$ cat src/rtl/sigsource_pkg.sv
// rtl/sigsource_pkg.sv - shared FSM state type and default sizing for the signal-source stage
package sigsource_pkg;

  typedef enum logic [1:0] {
    ST_IDLE  = 2'd0,
    ST_RUN   = 2'd1,
    ST_STALL = 2'd2
  } seq_state_e;

  localparam int unsigned DEF_WIDTH = 32;
  localparam int unsigned DEF_TRATE = 30;
  localparam int unsigned DEF_ACCUM = 64;

endpackage

$ cat src/rtl/sigfifo2.sv
// rtl/sigfifo2.sv - two-entry sample FIFO with full/empty flags
module sigfifo2 #(
  parameter int unsigned DW = 64
) (
  input  logic          clock,
  input  logic          reset,
  input  logic          push_i,
  input  logic [DW-1:0] wdata_i,
  input  logic          pop_i,
  output logic [DW-1:0] rdata_o,
  output logic          full_o,
  output logic          empty_o
);

  logic [DW-1:0] mem_q [2];
  logic          wptr_q;
  logic          rptr_q;
  logic [1:0]    count_q;
  logic          do_push;
  logic          do_pop;

  assign empty_o = (count_q == 2'd0);
  assign full_o  = (count_q == 2'd2);
  assign rdata_o = mem_q[rptr_q];

  // A push while full is only honoured when the head leaves on the same edge.
  assign do_pop  = pop_i && !empty_o;
  assign do_push = push_i && (!full_o || do_pop);

  always_ff @(posedge clock or posedge reset) begin
    if (reset) begin
      mem_q[0] <= '0;
      mem_q[1] <= '0;
      wptr_q   <= 1'b0;
      rptr_q   <= 1'b0;
      count_q  <= 2'd0;
    end else begin
      if (do_push) begin
        mem_q[wptr_q] <= wdata_i;
        wptr_q        <= ~wptr_q;
      end
      if (do_pop) begin
        rptr_q <= ~rptr_q;
      end
      case ({do_push, do_pop})
        2'b10:   count_q <= count_q + 2'd1;
        2'b01:   count_q <= count_q - 2'd1;
        default: count_q <= count_q;
      endcase
    end
  end

endmodule

$ cat src/rtl/sigsequencer.sv
// rtl/sigsequencer.sv - replays each buffered IQ sample TRATE times with block framing
module sigsequencer
  import sigsource_pkg::*;
#(
  parameter  int unsigned WIDTH = DEF_WIDTH,
  parameter  int unsigned TRATE = DEF_TRATE,
  parameter  int unsigned ACCUM = DEF_ACCUM,
  localparam int unsigned TBITS = $clog2(TRATE),
  localparam int unsigned CBITS = $clog2(ACCUM)
) (
  input  logic             clock,
  input  logic             reset,
  input  logic             en_i,
  input  logic             sig_valid_i,
  output logic             sig_ready_o,
  input  logic [WIDTH-1:0] sig_idata_i,
  input  logic [WIDTH-1:0] sig_qdata_i,
  output logic             valid_o,
  output logic             first_o,
  output logic             next_o,
  output logic             last_o,
  output logic [TBITS-1:0] taddr_o,
  output logic [WIDTH-1:0] idata_o,
  output logic [WIDTH-1:0] qdata_o,
  output logic             underrun_o
);

  localparam logic [TBITS-1:0] TLAST = TBITS'(TRATE - 1);
  localparam logic [CBITS-1:0] CLAST = CBITS'(ACCUM - 1);

  seq_state_e         state_q, state_d;
  logic [TBITS-1:0]   taddr_q, taddr_d;
  logic [CBITS-1:0]   scount_q, scount_d;
  logic               valid_q, valid_d;
  logic               first_q, first_d;
  logic               next_q, next_d;
  logic               last_q, last_d;
  logic               underrun_q;
  logic               rdy_q;
  logic [WIDTH-1:0]   idata_q, qdata_q;
  logic               pop;
  logic               push;
  logic               fifo_full;
  logic               fifo_empty;
  logic [2*WIDTH-1:0] fifo_rdata;

  // rdy_q keeps the input closed until the first edge after reset release.
  assign sig_ready_o = rdy_q && !fifo_full;
  assign push        = sig_valid_i && sig_ready_o;

  sigfifo2 #(
    .DW (2 * WIDTH)
  ) u_fifo (
    .clock   (clock),
    .reset   (reset),
    .push_i  (push),
    .wdata_i ({sig_idata_i, sig_qdata_i}),
    .pop_i   (pop),
    .rdata_o (fifo_rdata),
    .full_o  (fifo_full),
    .empty_o (fifo_empty)
  );

  always_comb begin
    state_d  = state_q;
    taddr_d  = taddr_q;
    scount_d = scount_q;
    pop      = 1'b0;
    unique case (state_q)
      ST_IDLE: begin
        taddr_d  = '0;
        scount_d = '0;
        if (en_i && !fifo_empty) begin
          state_d = ST_RUN;
          pop     = 1'b1;
        end
      end
      ST_RUN: begin
        if (taddr_q != TLAST) begin
          taddr_d = taddr_q + TBITS'(1);
        end else begin
          taddr_d = '0;
          if (scount_q == CLAST) begin
            // Block boundary: the only place en_i is honoured.
            scount_d = '0;
            if (en_i && !fifo_empty) begin
              pop = 1'b1;
            end else begin
              state_d = ST_IDLE;
            end
          end else begin
            scount_d = scount_q + CBITS'(1);
            if (!fifo_empty) begin
              pop = 1'b1;
            end else begin
              state_d = ST_STALL;
            end
          end
        end
      end
      ST_STALL: begin
        if (!fifo_empty) begin
          state_d = ST_RUN;
          pop     = 1'b1;
        end
      end
      default: begin
        state_d = ST_IDLE;
      end
    endcase

    // Framing is derived from the next counters so every strobe is registered.
    valid_d = (state_d == ST_RUN);
    first_d = valid_d && (taddr_d == '0) && (scount_d == '0);
    next_d  = valid_d && (taddr_d == TLAST);
    last_d  = next_d && (scount_d == CLAST);
  end

  always_ff @(posedge clock or posedge reset) begin
    if (reset) begin
      state_q    <= ST_IDLE;
      taddr_q    <= '0;
      scount_q   <= '0;
      valid_q    <= 1'b0;
      first_q    <= 1'b0;
      next_q     <= 1'b0;
      last_q     <= 1'b0;
      underrun_q <= 1'b0;
      rdy_q      <= 1'b0;
      idata_q    <= '0;
      qdata_q    <= '0;
    end else begin
      state_q    <= state_d;
      taddr_q    <= taddr_d;
      scount_q   <= scount_d;
      valid_q    <= valid_d;
      first_q    <= first_d;
      next_q     <= next_d;
      last_q     <= last_d;
      underrun_q <= underrun_q || (state_d == ST_STALL);
      rdy_q      <= 1'b1;
      if (pop) begin
        {idata_q, qdata_q} <= fifo_rdata;
      end
    end
  end

  assign valid_o    = valid_q;
  assign first_o    = first_q;
  assign next_o     = next_q;
  assign last_o     = last_q;
  assign taddr_o    = taddr_q;
  assign idata_o    = idata_q;
  assign qdata_o    = qdata_q;
  assign underrun_o = underrun_q;

endmodule

$ cat config.mk
export PLATFORM = asap7
export DESIGN_NAME = sigsequencer
export DESIGN_NICKNAME = d
export VERILOG_FILES = /design/src/rtl/sigsource_pkg.sv /design/src/rtl/sigfifo2.sv /design/src/rtl/sigsequencer.sv
export SDC_FILE = /design/constraint.sdc
export NUM_CORES = 1
export LEC_CHECK = 0
export ABC_AREA = 1
export BUFFER_PORTS_ARGS = -buffer_cell BUFx2_ASAP7_75t_R
export CAP_MARGIN = 40
export CORE_ASPECT_RATIO = 1.2
export CORE_UTILIZATION = 43
export CORNER = WC
export CTS_CLUSTER_SIZE = 12
export DETAILED_ROUTE_END_ITERATION = 10
export GPL_TIMING_DRIVEN = 0
export PLACE_DENSITY = 0.63
export REMOVE_ABC_BUFFERS = 1
export SETUP_SLACK_MARGIN = 20.0
export SLEW_MARGIN = 5
export SYNTH_ARGS = -nofsm -noshare
export SYNTH_HDL_FRONTEND = slang
export SYNTH_SLANG_ARGS = --single-unit
$ cat constraint.sdc
# times in ps, capacitances in fF
create_clock -name clock -period 1455 [get_ports clock]
set_input_delay 291 -clock clock [delete_from_list [all_inputs] [get_ports clock]]
set_output_delay 291 -clock clock [all_outputs]
set_load 10 [all_outputs]
Yosys cells after proc, flatten, opt, wreduce, memory -nomap -nowiden
Index checks and enable logic that the tools add are counted.

cells by class
  eq/ne operators = 11
  div/mod/pow operators = 0
  shift operators = 0
  order comparisons = 3
  multiply operators = 0
  bitwise logic cells = 4
  muxes and demuxes = 24
  reductions and logical operators = 19
  add/sub/neg operators = 4

operator list
  cell                 count
  $mux 64              4
  $bwmux 128           1
  $demux 64 s1         1
  $eq 6x6->1 const B   2
  $mux 2               6
  $mux 6               2
  $pmux 6 s2           1
  $logic_and 1x1->1    10
  $pmux 5 s2           1
  $eq 2x2->1 const B   4
  $add 6x1->6 const B  1
  $eq 2x1->1 const B   3
  $logic_not 6->1      1
  $pmux 2 s3           1
  $add 5x1->5 const B  1
  $eq 5x5->1 const B   1
  $logic_not 5->1      1
  $mux 5               1
  $ne 5x5->1 const B   1
  $ge 2x2->1 const B   2
  $logic_not 2->1      2
  $mux 1               4
  $not 1->2            2
  $pmux 2 s2           1
  other kinds (8)      11

storage, ports and cells
  input port bits = 68
  flip-flop bits (word level) = 215
  output and inout bits = 75
  bits in read-only memories = 0
  memories kept = 0
  RAM bits = 0
  latch bits = 0

Longest topological paths before layout
Gate-level depths: netlist of run 1.

  depth in word-level cells = 12
  gate-level depth with buffers = 9
  gate-level depth less buffers = 9

Modules after synthesis
Synthesis of run 1 repeated with hierarchy kept, for this count alone.

second synthesis, totals
  cell total of the unflattened synthesis = 1147
  area total of the unflattened synthesis = 163.281 um^2

by module, submodules not included
  module        area each (um^2)  cells each  seq. area each (um^2)  instances
  sigfifo2      101.389           722         50.039                 1
  sigsequencer  61.892            425         31.085                 1

Least setup slack after synthesis of run 1
No wires, ideal clock.

  kind = input to register
  start point = in en_i
  end point = reg idata_q[0] (netlist: idata_o[0])
  path buffers = 2
  data arrival time = 524.8 ps
  slack = 894.7 ps
  setup time = 35.5 ps
  stages on the path = 7
  cells stage by stage = INVx1 > NAND3x1 > OAI21x1 > OAI21x1 > BUFx6f > BUFx3 > OA21x2

on the way
  cells in the longest elaborated chain, start to end = 5

RTL lines
  element                line                                    source
  from (decl)            sigsequencer.sv:13                      input logic en_i,
  $logic_and 1x1->1 (*)  sigsequencer.sv:73, sigsequencer.sv:86
  $mux 1 (*)             sigsequencer.sv:73, sigsequencer.sv:86
  $mux 1                 sigsequencer.sv:83                      if (scount_q == CLAST) begin
  $mux 1                 sigsequencer.sv:79                      if (taddr_q != TLAST) begin
  $pmux 1 s3 (*)         sigsequencer.sv:69                      unique case (state_q)
  to (signal assigned)   sigsequencer.sv:143                     {idata_q, qdata_q} <= fifo_rdata;
  to (decl)              sigsequencer.sv:40                      logic [WIDTH-1:0] idata_q, qdata_q;

Every way passes the cells marked *; elsewhere a longest branch is shown, timed or not.
A chain may end at the register's enable or synchronous reset.

Worst setup path in the final report of run 1
  start point = reg taddr_q[2] (netlist: taddr_o[2])
  end point = out taddr_o[2]

RTL lines
  element                 line                 source
  from (decl)             sigsequencer.sv:32   logic [TBITS-1:0] taddr_q, taddr_d;
  from (signal assigned)  sigsequencer.sv:134  taddr_q <= taddr_d;
  to (decl)               sigsequencer.sv:22   output logic [TBITS-1:0] taddr_o,

No word-level cell between the ends.

==> results.json, run 1 <==
{
  "relSlewSlack_pct": 36.6,
  "max_clock_freq_ghz": 1.49,
  "rsz0062_at_grt": "false",
  "status": "finished, final reports clean",
  "synth_area_leaders": "DFFASRHQNx1 (54%), AO21x1 (12%), NOR2x1 (8.7%), NAND2x1 (4.7%), OA21x2 (4.4%)",
  "drc": 0,
  "fillCellCount": 1789,
  "finalPower_uw": 487,
  "synth_top_cell_area_share_pct": 54.3,
  "cts_tree": "built",
  "fin_skew_ps": 12.1,
  "clk_path_buf_depth": 3,
  "setup.worst_path.start_class": "flop",
  "grt_pass1_vias": 8786,
  "synth_cell_types": 26,
  "cts_buffers": 26,
  "ant_nets": 0,
  "arrival_ps": 379,
  "drv_slew": 0,
  "portBuffers": 142,
  "layout-drive-gt1-share_pct": 29.4,
  "cts.sinks": 214,
  "crit_required_ps": 1164,
  "synth-seq-cells": 214,
  "grt_max_degree": 38,
  "post_drt_wl_per_cell_um": 1.79,
  "p_leak_nw": 2040,
  "routabilityCongestion": 0.520,
  "routed_wl_um": 2770,
  "tns_ps": 0,
  "grtUsageTotal_pct": 7.88,
  "postCtsHoldBufs": 0,
  "cp-end-kind": "output port",
  "final_hold_viol_count": 0,
  "ys.flop_type": "DFFASRHQNx1",
  "slowest_stage": "DFFASRHQNx1",
  "yosysSeqAreaShare_pct": 54.3,
  "critical_path.top_delay_family": "flip-flops",
  "dpl.hpwl_um": 2020,
  "max_stage_delay_ps": 118,
  "areaGrowthSynthToFinish_pct": 23.6,
  "htree_levels": 1,
  "die_h_um": 22.4,
  "pwr_density_cell_nw_per_um2": 2640,
  "viasPerCell": 6.14,
  "synth_cells": 992,
  "grt_overflow": 0,
  "root_buffer": "BUFx4",
  "drtPass1Iterations": 4,
  "clock_latency_ps": 144,
  "grt_pass1_wl_um": 4450,
  "worst_slew_pin_slew_ps": 203,
  "antennaDiodeCount": 0,
  "die_area_um2": 426,
  "hp-class": "reg -> reg",
  "period_share_pct": 46.1,
  "crit_buf_inv": 2,
  "clkTransAtPathRegs_ps": 23,
  "synth_largest_area_cell": "DFFASRHQNx1",
  "drt_iter0_drc": 195,
  "finalHoldWorstSlack_ps": 85.3,
  "syn_area_um2": 149,
  "cap_violations": 0,
  "io_pins": 143,
  "fin_nets": 1442,
  "die-width_um": 19.0,
  "crit_type": "reg -> out",
  "ir_worst_vdd_uv": 758,
  "dpl_cell_area_um2": 177,
  "setup_viol": 0,
  "vias": 9479,
  "avgSynthCellArea_um2": 0.151,
  "postCtsResizedCells": 0,
  "core_um2": 343,
  "critPathMaxFanout": 4,
  "crit_chain": "INVx1 -> BUFx2",
  "cts_setup_buffers": 0,
  "synthArstFlopShare_pct": 100,
  "start_util_pct": 43.5,
  "final_area_um2": 185,
  "fin_crit_ps": 670,
  "rows": 75,
  "yosys_warnings": 1
}
[synth_stat cells (7+ instances only)]
| master | instances |
|---|---|
| NAND2x1 | 81 |
| AOI21x1 | 9 |
| NAND3x1 | 8 |
| INVx1 | 92 |
| BUFx2 | 26 |
| BUFx6f | 7 |
| AO21x1 | 198 |
| BUFx3 | 17 |
| AND2x2 | 74 |
| DFFASRHQNx1 | 214 |
| NOR2x1 | 149 |
| OA21x2 | 65 |
| OAI21x1 | 12 |
[per-layer routing]
| metal | up-vias | GRT usage (%) | routed length [µm] |
|---|---|---|---|
| M1 | 3681 | - | - |
| M2 | 5271 | 18.5 | 1100 |
| M3 | 424 | 15.3 | 1300 |
| M4 | 103 | 2.45 | 236 |
| M5 | 0 | 2.68 | 126 |
| M6 | 0 | 0 | 0 |
| M7 | - | 0 | 0 |
[final cells by class]
cell class	instances	area, µm²	area share (%)
Sequential cell	214	81.1	44.0
Multi-Input combinational cell	620	57.7	31.2
Tap cell	150	4.37	2.37
Clock inverter	2	0.146	0.0790
Inverter	99	4.53	2.46
Timing Repair Buffer	198	20.3	11.0
Tie cell	215	9.40	5.10
Clock buffer	45	7.00	3.79
[worst reg2reg max path, delay by kind of cell (launching register included)]
family | cells | stage delay, ps
AO/OA/AOI/OAI | 2 | 87
buffers and inverters | 5 | 198
flip-flops | 1 | 168
AND/OR/NAND/NOR | 4 | 153
[cells in the final DEF (no fill, tap or decap), types with 2 or more instances in the layout]
master	n
AND2x2	74
AND3x1	3
AO21x1	198
AOI21x1	9
BUFx10	6
BUFx12	2
BUFx12f	4
BUFx16f	6
BUFx2	149
BUFx4	3
BUFx4f	4
BUFx6f	36
BUFx8	33
DFFASRHQNx1	214
INVx1	90
INVx2	6
INVx3	3
INVx4	2
NAND2x1	81
NAND2x2	3
NAND3x1	8
NOR2x1	149
NOR2x2	5
NOR3x1	4
OA21x2	65
OAI21x1	12
OR2x2	2
TIEHIx1	215
XOR2x2	5
[path summary, 6_finish.rpt]
path	from	to	slack (ps)	cells after the start
hold reg to reg	underrun_o	underrun_o	85	1
setup reg to reg	state_q[1]	idata_o[10]	812	11
max in group asynchronous	reset	idata_o[17]	1083	5
setup / recovery	taddr_o[2]	taddr_o[2]	785	2
hold / removal	underrun_o	underrun_o	85	1
min in group asynchronous	reset	u_fifo.mem_q[35]	167	2
[power by group]
group          internal, mW  switching (mW)
sequential            0.187          0.0287
clock                0.0711          0.0478
combinational        0.0907          0.0592
[stage by stage]
stage	instances	setup WS, ps	utilization [%]
finish	1543	785	53.8
global route	1543	761	53.8
floorplan	1148	129	-
CTS	1543	777	53.8
global placement	1440	-213	48.7
detailed placement	1496	732	51.7
[registers in the layout (all words and copies together) (netlist names), 2 cells and up]
| register | cells |
|---|---|
| taddr_o | 5 |
| state_q | 2 |
| u_fifo.mem_q | 128 |
| u_fifo.count_q | 2 |
| scount_q | 6 |
| idata_o | 32 |
| qdata_o | 32 |
[logic make-up (layout without fill, tap and decap cells)]
kind of cell,after synthesis,count (layout),synth area share (%)
DFF,214,214,54.3
AOI/OAI and AO/OA,284,284,17.7
buffers and inverters,157,344,7.04
other,1,215,0.0293
xor gates and xnor gates,7,7,0.761
and+or+nand+nor,329,329,20.2
(Power assumes the default switching activity.)
==> inputs of run 2 (changes only) <==
==> constraint.sdc (replaced) <==
# times in ps, capacitances in fF
create_clock -name clock -period 670 [get_ports clock]
set_input_delay 134 -clock clock [delete_from_list [all_inputs] [get_ports clock]]
set_output_delay 134 -clock clock [all_outputs]
set_load 10 [all_outputs]
==> run 2 against run 1 <==
Against the previous run:
- clock skew grew 0.22 ps
- total power is 120% higher
- via count about the same
- largest cell class unchanged
- first-iteration DRC count down 2.6%
- non-clock buffer count increased by 4
- register-to-register slack worse by 740 ps
- clock-buffer cell count is the same
==> results.json, run 2 (synthesized netlist as in run 1, its figures left out) <==
{
  "cts.sinks": 214,
  "routabilityCongestion": 0.520,
  "m4_length_um": 240,
  "swShare_pct": 27.9,
  "setup_ws_ps": 76.3,
  "crit_chain": "INVx3 -> NAND2x2 -> NOR2x2 -> NAND2x1 -> OAI21x1 -> BUFx6f -> BUFx6f -> BUFx6f -> BUFx6f -> BUFx6f -> NAND2x1 -> OA21x2",
  "grt_pass1_vias": 8786,
  "critical_path.top_delay_family": "buffers and inverters",
  "die-width_um": 19.0,
  "routed_wl_um": 2770,
  "crit_buf_inv": 6,
  "areaGrowthSynthToFinish_pct": 23.8,
  "portBuffers": 142,
  "htree_levels": 1,
  "critPathMaxFanout": 9,
  "viasPerCell": 6.13,
  "root_buffer": "BUFx4",
  "grt_max_degree": 38,
  "holdPathStages": 2,
  "core_um2": 343,
  "max_clock_freq_ghz": 1.68,
  "drc": 0,
  "fin_util_pct": 53.8,
  "reg2reg_to": "idata_o[10]",
  "io_pins": 143,
  "ant_nets": 0,
  "rsz0062_at_grt": "false",
  "dpl.hpwl_um": 2020,
  "hp-class": "in -> reg",
  "cp-end-kind": "flop",
  "layout_commonest_cell": "TIEHIx1",
  "fillCellCount": 1788,
  "status": "finished, final reports clean",
  "seqPwrFrac_pct": 44.5,
  "cts_buffers": 26,
  "dp.cells": 1496,
  "clock_latency_ps": 144,
  "arrival_ps": 701,
  "max_stage_delay_ps": 134,
  "tns_ps": 0,
  "drtPass1Iterations": 4,
  "place_ws_ps": 44.2,
  "clock_power_share_pct": 24.5,
  "layout-drive-gt1-share_pct": 29.6,
  "fin_nets": 1446,
  "intPower_uw": 758,
  "start_util_pct": 43.5,
  "clkTransAtPathRegs_ps": 23,
  "grt_overflow": 0,
  "p_comb_share_pct": 31.0,
  "largest_reg_flops": 128,
  "power.switching_uw": 295,
  "slowest_stage": "DFFASRHQNx1",
  "holdCritStartpoint": "sig_idata_i[19]",
  "relSlewSlack_pct": 58.4,
  "grt_pass1_wl_um": 4450,
  "layout_common_cells": "TIEHIx1 (215), DFFASRHQNx1 (214), AO21x1 (198)",
  "p_leak_nw": 2040,
  "cap_violations": 0,
  "pwr_density_cell_nw_per_um2": 5700,
  "setup.worst_path.start_class": "flop",
  "hold_end": "u_fifo.mem_q[51]",
  "antennaDiodeCount": 0,
  "rows": 75,
  "crit_required_ps": 777,
  "crit_type": "reg -> reg",
  "r2r_start": "taddr_o[0]",
  "setup_viol": 0,
  "drv_slew": 0,
  "vias": 9480,
  "largest_register": "u_fifo.mem_q",
  "r2r_slack_ps": 76,
  "postCtsResizedCells": 0,
  "crit_top_cell": "BUFx6f",
  "wl_m3_um": 1300,
  "clk_path_buf_depth": 3,
  "reg2reg_depth": 12,
  "die_h_um": 22.4,
  "wl_m2_um": 1100,
  "ir_worst_vdd_uv": 1640,
  "drt_iter0_drc": 190,
  "final_hold_viol_count": 0,
  "die_area_um2": 426,
  "fin_crit_ps": 594,
  "fin_skew_ps": 12.3,
  "period_share_pct": 88.6,
  "worst_slew_pin_slew_ps": 133,
  "grtUsageTotal_pct": 7.88,
  "post_drt_wl_per_cell_um": 1.79,
  "cts_tree": "built",
  "fin_cells": 1547
}
## run 2: changes by cell type in the layout (fill, tap and decap cells not counted), sizes merged
| cell | change |
|---|---|
| BUF | +4 |
## run 2: cell type report
class	count	area [µm²]	area share (%)
clock buffers	45	7.00	3.79
clock inverters	2	0.146	0.0789
inverters	99	4.53	2.45
multi-input cells	620	57.7	31.2
flip-flops and latches	214	81.1	43.9
well taps	150	4.37	2.37
tie cells	215	9.40	5.09
repair buffers	202	20.6	11.2
## run 2: worst max-delay path by stage
| stage | from | to | slack (ps) | cells after the start |
|---|---|---|---|---|
| finish | taddr_o[0] | idata_o[10] | 76 | 12 |
| floorplan | state_q[0] | u_fifo.count_q[0] | -553 | 8 |
| CTS | state_q[1] | qdata_o[12] | 31 | 11 |
| detailed placement | state_q[1] | qdata_o[12] | 44 | 11 |
| global route | state_q[0] | idata_o[10] | 57 | 12 |
| global placement | reset | idata_o[19] | -841 | 2 |
## run 2: power by group through the flow
stage / Combinational (mW) / Sequential, mW / Clock (mW)
final: 0.327 / 0.469 / 0.258
after global routing: 0.344 / 0.475 / 0.274
after CTS: 0.328 / 0.470 / 0.263
after detailed placement: 0.326 / 0.475 / 0
after global placement: 0.328 / 0.479 / 0
after floorplan: 0.295 / 0.473 / 0
## run 2: routing by layer
metal,up-vias,part of all wire [%],track usage [%]
M1,3689,-,-
M2,5280,40,18.5
M3,410,47,15.3
M4,101,8.7,2.45
M5,0,4.5,2.68
M6,0,0,0
M7,-,0,0
## run 2: metrics by stage
step / instance area [µm²] / total power [mW] / hold WS, ps
after global routing: 185 / 1.09 / 5.60
final: 185 / 1.05 / 20.6
after CTS: 185 / 1.06 / 3.98
after floorplan: 153 / 0.768 / 78.0
after detailed placement: 177 / 0.801 / 84.7
after global placement: 167 / 0.807 / 82.3
## run 2: what timing repair did
| item | CTS | global route |
|---|---|---|
| endpoints found under the hold margin | 0 | 5 |
| setup buffers | 0 | 3 |
| endpoints found under the setup margin | 0 | 4 |
| hold buffers | 0 | 1 |
## run 2: worst register-to-register path: stages, from the launching register on
cell         delay (ps)
DFFASRHQNx1         134
INVx3                30
NAND2x2              31
NOR2x2               26
NAND2x1              28
OAI21x1              55
BUFx6f               55
BUFx6f               38
BUFx6f               36
BUFx6f               34
BUFx6f               35
NAND2x1              21
OA21x2               33
==> inputs of run 3 (changes only) <==
--- a/config.mk
+++ b/config.mk
@@ -11,6 +11,7 @@
 export CORE_ASPECT_RATIO = 1.2
 export CORE_UTILIZATION = 43
 export CORNER = WC
+export CTS_BUF_LIST = BUFx4_ASAP7_75t_R
 export CTS_CLUSTER_SIZE = 12
 export DETAILED_ROUTE_END_ITERATION = 10
 export GPL_TIMING_DRIVEN = 0
==> run 3 against run 2 <==
Against the previous run:
- critical path depth unchanged
- critical endpoint unchanged
- core utilization decreased by 0.42 points
- largest cell class unchanged
- register-to-register slack improved by 3 ps
- sequential power hardly changed
- non-clock buffer count down 1
- hold slack got worse by 4.0 ps
- die area did not move
- combinational power about the same
- worst setup slack better by 2.6 ps
- final cell count is 0.78% higher
- sequential share of layout area increased by 0.34 points
- highest routed layer unchanged
==> results.json, run 3 (synthesized netlist as in run 1, its figures left out) <==
{
  "layout_common_cells": "TIEHIx1 (215), DFFASRHQNx1 (214), AO21x1 (198)",
  "hp-class": "in -> async",
  "drt_iter0_drc": 143,
  "setup_viol": 0,
  "setup.worst_path.start_class": "flop",
  "ir_worst_vdd_uv": 1330,
  "fin_cells": 1559,
  "critPathMaxFanout": 9,
  "intPower_uw": 713,
  "dpl.hpwl_um": 2020,
  "highest_layer": "M5",
  "tns_ps": 0,
  "clkTransAtPathRegs_ps": 26,
  "rows": 75,
  "crit_required_ps": 773,
  "p_comb_share_pct": 32.3,
  "fin_util_pct": 53.4,
  "portBuffers": 142,
  "drtPass1Iterations": 4,
  "crit_type": "reg -> reg",
  "power.switching_uw": 296,
  "drc": 0,
  "routed_wl_um": 2780,
  "layout-drive-gt1-share_pct": 30.2,
  "grt_pass1_wl_um": 4470,
  "post_drt_wl_per_cell_um": 1.78,
  "rsz0062_at_grt": "false",
  "start_util_pct": 43.5,
  "postCtsResizedCells": 0,
  "htree_levels": 2,
  "clk_path_buf_depth": 3,
  "clock_power_share_pct": 21.3,
  "grt_overflow": 0,
  "vias": 9542,
  "dp.cells": 1496,
  "final_hold_viol_count": 0,
  "dpl_cell_area_um2": 177,
  "fin_crit_ps": 591,
  "cts_tree": "built",
  "grtUsageTotal_pct": 7.98,
  "fin_skew_ps": 10.5,
  "finalHoldWorstSlack_ps": 16.6,
  "io_pins": 143,
  "antennaDiodeCount": 0,
  "cap_violations": 0,
  "cp-end-kind": "flop",
  "core_um2": 343,
  "p_leak_nw": 2000,
  "worst_slew_pin_slew_ps": 132,
  "final_area_um2": 183,
  "status": "finished, final reports clean",
  "period_share_pct": 88.2,
  "areaGrowthSynthToFinish_pct": 22.8,
  "largest_register": "u_fifo.mem_q",
  "die_area_um2": 426,
  "max_clock_freq_ghz": 1.69,
  "arrival_ps": 694,
  "root_buffer": "BUFx4",
  "wl_m3_um": 1300,
  "layout_commonest_cell": "TIEHIx1",
  "ant_nets": 0,
  "clock_latency_ps": 136,
  "seqPwrFrac_pct": 46.4,
  "grt_max_degree": 38,
  "grt_pass1_vias": 8888,
  "pwr_density_cell_nw_per_um2": 5510,
  "swShare_pct": 29.3,
  "fin_nets": 1457,
  "largest_reg_flops": 128,
  "wl_m2_um": 1110,
  "cts_buffers": 38,
  "die-width_um": 19.0,
  "die_h_um": 22.4,
  "routabilityCongestion": 0.520,
  "viasPerCell": 6.12,
  "m4_length_um": 242,
  "cts.sinks": 214,
  "drv_slew": 0,
  "relSlewSlack_pct": 58.9
}
-- run 3: cell types whose count changed in the layout (fill, tap and decap cells not counted), sizes merged --
cell / previous run / this run
INV: 101 / 107
BUF: 247 / 253
-- run 3: repair_timing --
item | in CTS | in global routing
setup buffers | 0 | 3
hold buffers | 0 | 0
setup endpoints to repair | 0 | 4
-- run 3: power by group through the flow --
stage	Sequential [mW]	Clock (mW)	Combinational, mW
2_1_floorplan	0.473	0	0.295
3_3_place_gp	0.479	0	0.328
3_5_place_dp	0.475	0	0.326
4_1_cts	0.469	0.219	0.328
5_1_grt	0.475	0.231	0.344
6_report	0.469	0.215	0.327
-- run 3: final cells by class --
| cell class | count | area (µm²) |
|---|---|---|
| clock buffer | 52 | 5.31 |
| tap | 150 | 4.37 |
| fill | 1809 | 160 |
| clock inverter | 8 | 0.481 |
| multi-input combinational | 620 | 57.7 |
| sequential | 214 | 81.1 |
| inverter | 99 | 4.53 |
| timing repair buffer | 201 | 20.5 |
| tie | 215 | 9.40 |
-- run 3: metal layers --
metal / track usage (%) / vias to the layer above
M3: 15.4 / 417
M1: - / 3712
M6: 0 / 0
M5: 2.88 / 0
M7: 0 / -
M4: 2.81 / 127
M2: 18.5 / 5286
-- run 3: path summary, 6_finish.rpt --
check	slack [ps]	cells past startpoint	end	startpoint
min	17	2	u_fifo.mem_q[99]	reset
max in group asynchronous	449	5	qdata_o[6]	reset
max	79	12	idata_o[10]	taddr_o[0]
max reg2reg	79	12	idata_o[10]	taddr_o[0]
min in group clock	28	2	u_fifo.mem_q[28]	sig_qdata_i[28]
min reg2reg	85	1	underrun_o	underrun_o
-- run 3: metrics by stage --
stage / total power [mW] / setup WS, ps
6_report: 1.01 / 78.8
5_1_grt: 1.05 / 62.4
4_1_cts: 1.02 / 34.1
3_5_place_dp: 0.801 / 44.2
3_3_place_gp: 0.807 / -841
2_1_floorplan: 0.768 / -553
-- run 3: critical path, cell delays in order (launching register included) --
cell and delay (ps):
DFFASRHQNx1 135, INVx3 29, NAND2x2 31, NOR2x2 26
NAND2x1 29, OAI21x1 55, BUFx6f 53, BUFx6f 37
BUFx6f 34, BUFx6f 34, BUFx6f 34, NAND2x1 19
OA21x2 33
